$ cat config.mk
export PLATFORM = asap7
export DESIGN_NAME = fsk_encode
export DESIGN_NICKNAME = d
export VERILOG_FILES = /design/src/rtl/fsk_encode.sv
export SDC_FILE = /design/constraint.sdc
export NUM_CORES = 1
export LEC_CHECK = 0
export ABC_CLOCK_PERIOD_IN_PS = 230
export BUFFER_PORTS_ARGS = -buffer_cell BUFx2_ASAP7_75t_R
export CELL_PAD_IN_SITES_DETAIL_PLACEMENT = 0
export CELL_PAD_IN_SITES_GLOBAL_PLACEMENT = 1
export CORE_AREA = 1 1 23.1 23.3
export CORNER = BC
export CTS_CLUSTER_SIZE = 10
export DETAILED_ROUTE_END_ITERATION = 10
export DIE_AREA = 0 0 24.1 24.3
export PLACE_DENSITY_LB_ADDON = 0.1
export SYNTH_ARGS = -nofsm -noshare
export SYNTH_HDL_FRONTEND = slang
export SYNTH_SLANG_ARGS = --single-unit
$ cat constraint.sdc
# times in ps, capacitances in fF
create_clock -name clk -period 230 [get_ports clk]
set_input_delay 11.5 -clock clk [delete_from_list [all_inputs] [get_ports clk]]
set_output_delay 11.5 -clock clk [all_outputs]
set_load 10 [all_outputs]
$ cat src/rtl/fsk_encode.sv
// FSK modulator: serialises a latched frame MSB first, each bit a square wave
// whose period (DIV0 or DIV1 carrier ticks) depends on the bit value.
module fsk_encode #(
    parameter int FRAME_BITS = 96,
    parameter int DIV0       = 8,
    parameter int DIV1       = 10,
    parameter int BIT_CYCLES = 50
) (
    input  logic                  clk,
    input  logic                  reset,
    input  logic                  sq_wv,
    input  logic [FRAME_BITS-1:0] frame_in,
    input  logic                  load,
    input  logic                  repeat_frame,
    output logic                  fsk_out,
    output logic                  bit_out,
    output logic                  busy,
    output logic                  frame_done,
    output logic                  state_dbg
);

    localparam int DIV_MAX = (DIV0 > DIV1) ? DIV0 : DIV1;
    localparam int CYC_W   = $clog2(BIT_CYCLES);
    localparam int SUB_W   = $clog2(DIV_MAX);
    localparam int IDX_W   = $clog2(FRAME_BITS);

    localparam logic [CYC_W-1:0] CYC_LAST = CYC_W'(BIT_CYCLES - 1);
    localparam logic [IDX_W-1:0] IDX_LAST = IDX_W'(FRAME_BITS - 1);
    localparam logic [SUB_W-1:0] P0_LAST  = SUB_W'(DIV0 - 1);
    localparam logic [SUB_W-1:0] P1_LAST  = SUB_W'(DIV1 - 1);
    localparam logic [SUB_W-1:0] P0_HALF  = SUB_W'(DIV0 / 2);
    localparam logic [SUB_W-1:0] P1_HALF  = SUB_W'(DIV1 / 2);

    typedef enum logic {IDLE = 1'b0, SEND = 1'b1} state_t;

    state_t state;
    state_t state_next;

    logic [1:0]            sync_q;
    logic                  edge_q;
    logic                  tick;
    logic [FRAME_BITS-1:0] frame_reg;
    logic [FRAME_BITS-1:0] shreg;
    logic [CYC_W-1:0]      cyc;
    logic [SUB_W-1:0]      sub;
    logic [IDX_W-1:0]      bit_idx;

    logic                  last_cyc;
    logic                  last_bit;
    logic                  frame_end;
    logic [SUB_W-1:0]      period_last;
    logic [SUB_W-1:0]      period_half;

    // Carrier tick: 2-flop synchroniser, edge detect, registered pulse.
    always_ff @(posedge clk) begin
        if (reset) begin
            sync_q <= 2'b00;
            edge_q <= 1'b0;
            tick   <= 1'b0;
        end else begin
            sync_q <= {sync_q[0], sq_wv};
            edge_q <= sync_q[1];
            tick   <= sync_q[1] & ~edge_q;
        end
    end

    always_ff @(posedge clk) begin
        if (reset) begin
            state <= IDLE;
        end else begin
            state <= state_next;
        end
    end

    always_comb begin
        state_next = state;
        case (state)
            IDLE: if (load) state_next = SEND;
            SEND: if (frame_end && !repeat_frame) state_next = IDLE;
            default: state_next = IDLE;
        endcase
    end

    always_comb begin
        busy        = (state == SEND);
        state_dbg   = (state == SEND);
        bit_out     = shreg[FRAME_BITS-1];
        last_cyc    = (cyc == CYC_LAST);
        last_bit    = (bit_idx == IDX_LAST);
        frame_end   = (state == SEND) && tick && last_cyc && last_bit;
        period_last = bit_out ? P1_LAST : P0_LAST;
        period_half = bit_out ? P1_HALF : P0_HALF;
    end

    always_ff @(posedge clk) begin
        if (reset) begin
            fsk_out    <= 1'b0;
            frame_done <= 1'b0;
            frame_reg  <= '0;
            shreg      <= '0;
            cyc        <= '0;
            sub        <= '0;
            bit_idx    <= '0;
        end else begin
            frame_done <= frame_end;
            case (state)
                IDLE: begin
                    fsk_out <= 1'b0;
                    if (load) begin
                        frame_reg <= frame_in;
                        shreg     <= frame_in;
                        cyc       <= '0;
                        sub       <= '0;
                        bit_idx   <= '0;
                    end
                end
                SEND: begin
                    if (tick) begin
                        fsk_out <= (sub < period_half);
                        if (last_cyc) begin
                            // Phase restarts at every bit; the trailing partial period stays as generated.
                            cyc <= '0;
                            sub <= '0;
                            if (last_bit) begin
                                bit_idx <= '0;
                                shreg   <= repeat_frame ? frame_reg : (shreg << 1);
                            end else begin
                                bit_idx <= bit_idx + 1'b1;
                                shreg   <= shreg << 1;
                            end
                        end else begin
                            cyc <= cyc + 1'b1;
                            sub <= (sub == period_last) ? '0 : sub + 1'b1;
                        end
                    end
                end
                default: fsk_out <= 1'b0;
            endcase
        end
    end

endmodule
==> impl_results.md, run 1 <==
- Status: finished, violations left
- Failing checks: slew limit, setup timing
- WL final: 4.162 mm
- HPWL after detailed placement: 2.415 mm
- PD cells: 18380 mW/mm2
- Period utilization: 131.3%
- Slowest cell on crit path: OA211x2
- CP Capture Type: flop
- Worst path cell trace: BUFx2, BUFx2, BUFx2, BUFx2, INVx3, BUFx24, OA211x2, BUFx2
- Total CTS buffers: 25
- Crit-path max FO: 204
- # clock sinks: 216
- Cells after Synth: 1324
- Flop-to-flop setup slack: 7 ps
- Required time of the critical path: 290 ps
- N_diodes: 0
- Leakage: 136.3 nW
- Delay-heaviest family, CP: compound AO/OA/AOI/OAI gates
- Drt pass-1 iters: 5
- TritonCTS clock tree: done
- Util after Layout: 44.33%
- Setup ws final: -71.97 ps
- Tightest Pin Transition: 440.0 ps
- H-tree lvl count: 1
- Die H: 24.30 um
- Final Net Count: 1880
- Clk slew on worst S/H paths: 9 ps
- Routed wire per std cell: 2.131 um
- Bufs and invs on worst path: 7
- DR iter-0 viols: 276
- Comb pwr share: 18.0%
- Internal Power: 2.970 mW
- GR Util All Layers: 8.323%
- Final setup skew: 8.599 ps
- Root Buffer: BUFx8
- Synth Cell Area: 168.9 um2
- Minimum clock period: 302.0 ps
- Clock Latency Late Sink: 72 ps
- CP startpoint kind: input port
- Die X: 24.10 um
- VDD IR max: 11.90 mV
- Port Buffers: 105
- Post-DR vias/cell: 7.137
- Hold_sp: frame_in[67]
- Setup violations, final: 92
- Flops & latches, synth: 216
- Hold slack: 1.124 ps
- Fin. Hold Viols: 0
- Critical path's largest stage delay: 111 ps
- Synth cell types: 35
- Final count of pins violating max slew: 96
- WP data arrival: 362 ps
- Share of layout cells above drive strength 1: 44.61%
- Clock Power Share: 40.5%
- Clock Path Buffers: 3
- RR Startpoint: bit_idx[2]
- Max Fclk: 3312 MHz
- Psw: 1.004 mW
- Worst setup path category: in2reg
- Hold path endpoint: frame_reg[67]
- Area of the core: 487.8 um2
- Via count: 13940
- Mean Syn Cell Area: 0.1276 um2
- Number of cells on the worst hold path: 5
- First-pass GRT wire length: 6.468 mm
- Largest net degree at the start of global routing: 205
- Crit path from: reset
- Post-synth net total: 1425
- Antenna Nets Post-Route: 0
- Sequential share of the synthesized area: 37.29%
- Cell mode on critical path: BUFx2
- Gp weighted congestion: 0.5135
- Rows: 82
- Unrepaired setup endpoints after global routing: no
- Max-cap violations: 0
- Switch share: 25.27%
- Slew headroom: -37.49%
- Hold crit path type: in2reg
- Area growth syn-to-layout: 28.04%
- Grt total ovfl: 0
- Worst flop-to-flop path endpoint: shreg[47]
- Number of remaining DRC errors: 0
- I/O Pins: 106
- FF-to-FF path depth: 6
- Vias in the first global route: 12810
- Total Die Area: 585.6 um2
- Initial Util: 34.62%
- YS warnings: 1
- Seq pwr share: 41.5%
[how the worst max path moves through the flow]
stage	slack, ps	to	cells past startpoint
floorplan	17	shreg[89]	7
global placement	15	shreg[18]	7
detailed placement	14	shreg[17]	7
CTS	-2	busy	3
global route	2	shreg[58]	6
finish	-72	frame_reg[53]	8
[tightest hold or removal path, cell delays in order]
cell     delay [ps]
BUFx2            11
BUFx2            13
BUFx2            13
OA211x2          21
BUFx2            13
[through the flow]
| step | setup TNS [ps] | setup WS (ps) | instances | power, mW | area, um2 |
|---|---|---|---|---|---|
| 6_report | -3440 | -71.97 | 1953 | 3.974 | 216.3 |
| 4_1_cts | -3.734 | -1.986 | 1872 | 3.966 | 210.3 |
| 3_3_place_gp | 0 | 15.05 | 1522 | 2.228 | 178.9 |
| 2_1_floorplan | 0 | 17.12 | 1324 | 2.123 | 168.9 |
| 3_5_place_dp | 0 | 13.52 | 1522 | 2.228 | 178.9 |
| 5_1_grt | 0 | 1.706 | 1953 | 4.085 | 216.3 |
[synth_stat cells]
cell / instances / share of area, %
NOR2x2: 1 / 0.086
AND2x2: 9 / 0.47
OA211x2: 165 / 11
NAND2x1: 358 / 19
OR5x1: 1 / 0.069
AND5x1: 1 / 0.069
XOR2x2: 1 / 0.095
BUFx4f: 1 / 0.069
XNOR2x2: 3 / 0.28
AND5x2: 2 / 0.35
NOR3x1: 1 / 0.095
AO32x1: 97 / 6.7
OA221x2: 1 / 0.14
BUFx6f: 10 / 0.86
OA21x2: 5 / 0.30
BUFx3: 14 / 0.73
NOR2x1: 136 / 7.0
BUFx12f: 1 / 0.16
AO21x1: 100 / 5.2
BUFx2: 107 / 4.6
DFFHQNx1: 216 / 37
OA33x2: 1 / 0.086
AO33x2: 1 / 0.086
INVx1: 22 / 0.57
OR3x1: 5 / 0.26
NAND2x2: 1 / 0.086
OAI21x1: 6 / 0.41
AOI22x1: 1 / 0.086
OR2x2: 3 / 0.16
AND4x1: 1 / 0.060
AOI21x1: 4 / 0.28
OR3x2: 1 / 0.060
OR4x1: 7 / 0.42
AO22x1: 30 / 2.3
AND3x1: 11 / 0.57
[layout by cell type (no fill, tap or decap), drive strengths merged, types with 3 or more instances in the layout]
cell type | Yosys | routed
BUF | 133 | 596
NAND2 | 359 | 359
DFFHQN | 216 | 216
OA211 | 165 | 165
NOR2 | 137 | 137
AO21 | 100 | 100
AO32 | 97 | 97
AO22 | 30 | 30
INV | 22 | 24
AND3 | 11 | 11
AND2 | 9 | 9
OR4 | 7 | 7
OAI21 | 6 | 6
OR3 | 6 | 6
OA21 | 5 | 5
AOI21 | 4 | 4
OR2 | 3 | 3
XNOR2 | 3 | 3
AND5 | 3 | 3
[area by class of cell]
type,count,area [um2]
clock buffers,35,8.311
clock inverters,2,0.2187
fillers,2523,271.5
inverters,22,1.021
multi-input cells,953,94.17
flip-flops and latches,216,63.01
well taps,164,4.782
repair buffers,561,44.73
[cell families after synthesis]
family | after synthesis | synth area share [%]
buffers and inverters | 155 | 7.001
AOI/OAI and AO/OA | 411 | 26.99
and+or+nand+nor | 538 | 28.33
DFF | 216 | 37.29
xor gates and xnor gates | 4 | 0.3798
[power by group through the flow]
| stage | logic (mW) | registers [mW] | clock network [mW] |
|---|---|---|---|
| 2_1_floorplan | 0.449 | 1.67 | 0 |
| 3_3_place_gp | 0.541 | 1.69 | 0 |
| 3_5_place_dp | 0.543 | 1.68 | 0 |
| 4_1_cts | 0.676 | 1.65 | 1.64 |
| 5_1_grt | 0.744 | 1.66 | 1.69 |
| 6_report | 0.714 | 1.65 | 1.61 |
[metal layers]
layer | global-route usage [%] | wire length, um | vias to the layer above
M5 | 1.272 | 100 | 0
M1 | - | - | 5590
M2 | 20.90 | 1854 | 7728
M7 | 0 | 0 | -
M3 | 16.57 | 1990 | 525
M6 | 0 | 0 | 0
M4 | 1.671 | 217 | 96
[what timing repair did]
item | 4_1_cts | 5_1_grt
hold buffers | 313 | 78
gates resized for setup | 0 | 2
setup buffers | 0 | 3
endpoints found under the setup margin | 2 | 2
endpoints found under the hold margin | 201 | 78
Power figures use the tool's default switching activity.
==> run 2, diff against run 1 <==
--- a/config.mk
+++ b/config.mk
@@ -14,7 +14,9 @@
 export CTS_CLUSTER_SIZE = 10
 export DETAILED_ROUTE_END_ITERATION = 10
 export DIE_AREA = 0 0 24.1 24.3
+export GPL_TIMING_DRIVEN = 0
 export PLACE_DENSITY_LB_ADDON = 0.1
+export REMOVE_ABC_BUFFERS = 1
 export SYNTH_ARGS = -nofsm -noshare
 export SYNTH_HDL_FRONTEND = slang
 export SYNTH_SLANG_ARGS = --single-unit
==> run 2 against run 1 <==
- the flow now finishes without violations
- sequential cell count did not move
- final area is 3.7% higher
- die area unchanged
- sequential power about the same
- critical path type unchanged
- largest cell class unchanged
==> impl_results.md, run 2 (synthesis gave the netlist of run 1 again) <==
- Die H: 24.30 um (unchanged)
- Total CTS buffers: 25 (unchanged)
- Most common cell after layout, fill and taps aside: BUFx2
- First-pass GRT wire length: 6.812 mm (+5.3%)
- Tightest Pin Transition: 206.7 ps (-233.2 ps)
- Antenna Nets Post-Route: 0 (unchanged)
- Critical path's largest stage delay: 41 ps (-70 ps)
- Rows: 82 (unchanged)
- Unrepaired setup endpoints after global routing: yes
- Root Buffer: BUFx8
- Wl on M2: 2.054 mm (+11%)
- N_diodes: 0 (unchanged)
- Die X: 24.10 um (unchanged)
- CP Capture Type: flop
- Slew headroom: 35.39% (+73 points)
- Port Buffers: 105 (unchanged)
- Clock Latency Late Sink: 73 ps (about the same)
- M4 wire len: 296 um (+36%)
- Via count: 14320 (+2.7%)
- Max-cap violations: 0 (unchanged)
- Area of the core: 487.8 um2 (unchanged)
- Gp weighted congestion: 0.5099 (-0.70%)
- Final Net Count: 1907 (+1.4%)
- Period utilization: 99.07% (-32 points)
- Setup violations, final: 0 (-100%)
- Grt total ovfl: 0 (unchanged)
- Drt pass-1 iters: 4 (-1)
- Final count of pins violating max slew: 0 (-100%)
- Clk slew on worst S/H paths: 9 ps (about the same)
- Fin area: 224.4 um2 (+3.7%)
- Slowest cell on crit path: OA211x2
- HPWL after detailed placement: 2.194 mm (-9.1%)
- Initial Util: 34.62% (unchanged)
- Largest net degree at the start of global routing: 81 (-60%)
- CP startpoint kind: input port
- Pre-CTS setup slack: -126.5 ps (-140.0 ps)
- WL M3: 2.189 mm (+10%)
- Fillers: 2558 (+1.4%)
- Hold crit path type: in2reg
- # clock sinks: 216 (unchanged)
- Crit-path max FO: 67 (-67%)
- Minimum clock period: 227.9 ps (-74.12 ps)
- Max Fclk: 4389 MHz (+33%)
- Worst setup path category: in2reg
- GR Util All Layers: 8.981% (+0.66 points)
- H-tree lvl count: 1 (unchanged)
- Post-DR vias/cell: 7.234 (+1.4%)
- Final setup skew: 8.028 ps (-0.5713 ps)
- PD cells: 17920 mW/mm2 (-2.5%)
- Number of remaining DRC errors: 0 (unchanged)
- Routed wire per std cell: 2.347 um (+10%)
- Clock Path Buffers: 3 (unchanged)
- Worst path cell trace: BUFx4, INVx5, BUFx16f, BUFx16f, OA211x2, AO21x1, AO32x1
- WP data arrival: 290 ps (-73 ps)
- Area growth syn-to-layout: 32.84%
- DR iter-0 viols: 216 (-22%)
- I/O Pins: 106 (unchanged)
- Util after Layout: 45.99% (+1.7 points)
- Share of layout cells above drive strength 1: 46.06% (+1.5 points)
- Total Die Area: 585.6 um2 (unchanged)
- Post-DP Area: 178.0 um2 (-0.51%)
- WL final: 4.644 mm (+12%)
- Required time of the critical path: 292 ps (about the same)
- Vias in the first global route: 12960 (+1.2%)
- Fin. Hold Viols: 0 (unchanged)
- Pwr Total: 4.021 mW (+1.2%)
- Cell mode on critical path: BUFx16f
- TNS Setup: 0 ps (+3440 ps)
- Setup ws final: 2.148 ps (+74.12 ps)
- TritonCTS clock tree: done
- Leakage: 147.6 nW (+8.2%)
- Commonest non-fill, non-tap cells in the layout: BUFx2, NAND2x1, DFFHQNx1
- VDD IR max: 12.08 mV (+1.5%)
- Status: completed
run 2: cell types whose count changed in the layout (fill, tap and decap cells not counted), sizes merged:
cell | before | now
AND5 | 3 | 4
NAND2 | 359 | 363
BUF | 596 | 617
run 2: area by class of cell:
cell class / instances / area, um2 / share of cell area [%]
clock buffer: 34 / 8.238 / 3.672
clock inverter: 2 / 0.2187 / 0.09748
inverter: 22 / 1.094 / 0.4874
multi-input combinational: 958 / 95.38 / 42.51
sequential: 216 / 63.06 / 28.11
tap: 164 / 4.782 / 2.132
timing repair buffer: 583 / 51.58 / 22.99
run 2: worst max-delay path, delay by kind of cell:
| family | cells | cell delay (ps) |
|---|---|---|
| AOI/OAI and AO/OA | 3 | 79 |
| buffers and inverters | 4 | 137 |
run 2: path summary, 6_finish.rpt:
check | to | slack, ps | cells after the start | startpoint
max | shreg[38] | 2 | 7 | load
min | shreg[95] | 6 | 6 | frame_in[95]
max reg2reg | shreg[29] | 2 | 6 | bit_idx[5]
min reg2reg | sync_q[1] | 35 | 1 | sync_q[0]
run 2: per-layer routing:
layer  global-route usage (%)  part of all wire, %  vias up
M5                      2.012                  2.2        0
M6                          0                    0        0
M2                      22.41                   44     7949
M4                      1.533                  6.4       95
M7                          0                    0        -
M3                      17.74                   47      622
M1                          -                    -     5651
run 2: report_power, final:
group | internal, mW | switching [mW] | total (mW)
combinational | 0.454 | 0.301 | 0.756
clock | 0.991 | 0.624 | 1.62
sequential | 1.55 | 0.103 | 1.65
total | 2.99 | 1.03 | 4.02
run 2: through the flow:
step | hold WS, ps | instances
global placement | 25.26 | 1460
finish | 5.529 | 1979
global route | 2.539 | 1979
floorplan | 6.234 | 1191
CTS | -19.48 | 1869
detailed placement | 25.54 | 1483
run 2: timing repair:
item | 4_1_cts | 5_1_grt
endpoints found under the setup margin | 213 | 144
resized for setup | 17 | 24
pin swaps | 6 | 10
gates cloned | 15 | 10
hold endpoints to repair | 206 | 45
hold buffers | 312 | 88
setup buffers | 24 | 13
==> run 3, diff against run 2 <==
--- a/config.mk
+++ b/config.mk
@@ -7,8 +7,8 @@
 export LEC_CHECK = 0
 export ABC_CLOCK_PERIOD_IN_PS = 230
 export BUFFER_PORTS_ARGS = -buffer_cell BUFx2_ASAP7_75t_R
-export CELL_PAD_IN_SITES_DETAIL_PLACEMENT = 0
-export CELL_PAD_IN_SITES_GLOBAL_PLACEMENT = 1
+export CELL_PAD_IN_SITES_DETAIL_PLACEMENT = 2
+export CELL_PAD_IN_SITES_GLOBAL_PLACEMENT = 2
 export CORE_AREA = 1 1 23.1 23.3
 export CORNER = BC
 export CTS_CLUSTER_SIZE = 10
==> constraint.sdc (replaced) <==
# times in ps, capacitances in fF
create_clock -name clk -period 230 [get_ports clk]
set_input_delay 11.5 -clock clk [delete_from_list [all_inputs] [get_ports clk]]
set_output_delay 11.5 -clock clk [all_outputs]
set_load 1 [all_outputs]
==> run 3 against run 2 <==
- total power shrank 0.44%
- the flow now finishes with violations (setup timing)
- sequential power about the same
- clock power about the same
- combinational power down 3.2%
- wire length grew 4.1%
- worst setup slack worse by 30 ps
- worst hold slack worse by 4.7 ps
- highest routed layer unchanged
- critical path depth stayed put
- final area decreased by 1.3%
==> impl_results.md, run 3 (synthesis gave the netlist of run 1 again) <==
- Port Buffers: 105 (unchanged)
- Final count of pins violating max slew: 0 (unchanged)
- FF-to-FF path depth: 5 (-1)
- Setup ws final: -27.79 ps (-29.94 ps)
- CP Capture Type: flop
- HPWL after detailed placement: 2.324 mm (+5.9%)
- Largest net degree at the start of global routing: 74 (-8.6%)
- Total CTS buffers: 25 (unchanged)
- Max-cap violations: 0 (unchanged)
- WL final: 4.834 mm (+4.1%)
- Worst flop-to-flop path endpoint: shreg[82]
- Hold_sp: frame_in[90]
- Delay-heaviest family, CP: buffers and inverters
- Grt total ovfl: 0 (unchanged)
- Max Fclk: 3879 MHz (-12%)
- Setup violations, final: 48 (+48)
- Multi-input logic area: 95.28 um2 (-0.11%)
- Vias in the first global route: 13850 (+6.9%)
- Critical Path Stages: 7 (unchanged)
- Initial Util: 34.62% (unchanged)
- GR Util All Layers: 9.415% (+0.43 points)
- Rows: 82 (unchanged)
- Area growth syn-to-layout: 31.11%
- Clk slew on worst S/H paths: 9 ps (about the same)
- Worst path cell trace: BUFx3, INVx5, BUFx16f, BUFx16f, OA211x2, AO21x1, AO32x1
- PD cells: 18080 mW/mm2 (+0.87%)
- Hold crit path type: in2reg
- TritonCTS clock tree: done
- Gp weighted congestion: 0.5045 (-1.1%)
- TNS Setup: -696.6 ps (-696.6 ps)
- Critical path's largest stage delay: 50 ps (+9 ps)
- DR iter-0 viols: 215 (-0.46%)
- Slew headroom: 4.450% (-31 points)
- Share of layout cells above drive strength 1: 45.77% (-0.29 points)
- Final setup skew: 7.525 ps (-0.5024 ps)
- Routed wire per std cell: 2.464 um (+5.0%)
- # clock sinks: 216 (unchanged)
- Failing checks: setup timing
- Status: finished, violations left
- I/O Pins: 106 (unchanged)
- Area of the core: 487.8 um2 (unchanged)
- RR Startpoint: busy
- Util after Layout: 45.40% (-0.60 points)
- N_diodes: 0 (unchanged)
- Flop-to-flop setup slack: -22 ps (-25 ps)
- Hold path endpoint: frame_reg[90]
- Fillers: 3138 (+23%)
- Clock Path Buffers: 3 (unchanged)
- Leakage: 143.8 nW (-2.6%)
- Drt pass-1 iters: 4 (unchanged)
- Number of remaining DRC errors: 0 (unchanged)
- VDD IR max: 10.76 mV (-11%)
- Crit-path max FO: 67 (unchanged)
- Cell mode on critical path: BUFx16f
- Post-DR vias/cell: 7.356 (+1.7%)
- Fin. Hold Viols: 0 (unchanged)
- First-pass GRT wire length: 7.208 mm (+5.8%)
- Total Die Area: 585.6 um2 (unchanged)
- Die X: 24.10 um (unchanged)
- Via count: 14430 (+0.80%)
- Die H: 24.30 um (unchanged)
- WP data arrival: 321 ps (+32 ps)
- Seq. cell area: 63.06 um2 (unchanged)
- Required time of the critical path: 293 ps (+2 ps)
- Tightest Pin Transition: 305.8 ps (+99.01 ps)
- Antenna Nets Post-Route: 0 (unchanged)
- Unrepaired setup endpoints after global routing: yes
- Final Net Count: 1890 (-0.89%)
- CP startpoint kind: input port
- Commonest non-fill, non-tap cells in the layout: BUFx2, NAND2x1, DFFHQNx1
- Slowest cell on crit path: INVx5
- Minimum clock period: 257.8 ps (+29.94 ps)
- Worst setup path category: in2reg
- Root Buffer: BUFx8
- Bufs and invs on worst path: 4 (unchanged)
- Period utilization: 112.1% (+13 points)
- Number of cells on the worst hold path: 5 (-1)
- Clock Latency Late Sink: 73 ps (about the same)
- H-tree lvl count: 1 (unchanged)
- Most common cell after layout, fill and taps aside: BUFx2
## run 3: cell types whose count changed in the layout (fill, tap and decap cells not counted), sizes merged
cell   previous run  this run
AND3             11        12
AND5              4         3
NAND2           363       360
BUF             617       603
## run 3: worst min-delay path, stage by stage
cell and delay (ps):
BUFx2 10, BUFx2 12, BUFx2 14, BUFx2 13
OA211x2 21
## run 3: worst max-delay path by stage
| stage | endpoint | startpoint |
|---|---|---|
| after floorplan | bit_idx[4] | busy |
| after global placement | bit_idx[4] | busy |
| after detailed placement | shreg[38] | load |
| after CTS | shreg[2] | cyc[3] |
| after global routing | shreg[39] | load |
| final | shreg[39] | load |
## run 3: what timing repair did
item	CTS	global route
hold buffers	312	85
endpoints found under the setup margin	191	106
setup buffers	22	15
resized for setup	15	15
cloned	9	3
hold endpoints to repair	201	44
pin swaps	8	44
## run 3: routing by layer
layer | vias up | share of wire, % | routed length, um | GRT usage (%)
M1 | 5612 | - | - | -
M2 | 8283 | 43 | 2073 | 22.36
M3 | 445 | 50 | 2416 | 19.67
M4 | 92 | 4.7 | 226 | 1.573
M5 | 0 | 2.4 | 117 | 1.963
M6 | 0 | 0 | 0 | 0
M7 | - | 0 | 0 | 0
## run 3: power by group
group	internal (mW)	leakage (nW)	switching (mW)
combinational	0.437	100	0.294
clock	0.991	8.20	0.627
sequential	1.55	35.2	0.106
## run 3: stage by stage
stage	instance area, um2	worst slack, ps	std cells	total power, mW	hold slack, ps
finish	221.4	-27.79	1962	4.003	0.8356
floorplan	158.0	-1209	1191	2.236	6.234
CTS	213.1	0.3113	1861	3.984	-19.15
detailed placement	178.0	-140.4	1483	2.231	26.03
global placement	170.5	-1722	1460	2.466	26.06
global route	221.4	-21.79	1962	4.118	0.09419
## run 3: cell type report
cell class	instances	area share, %
Tap cell	164	2.160
Timing Repair Buffer	569	22.04
Multi-Input combinational cell	955	43.03
Inverter	22	0.4741
Sequential cell	216	28.48
Clock inverter	2	0.09876
Clock buffer	34	3.720
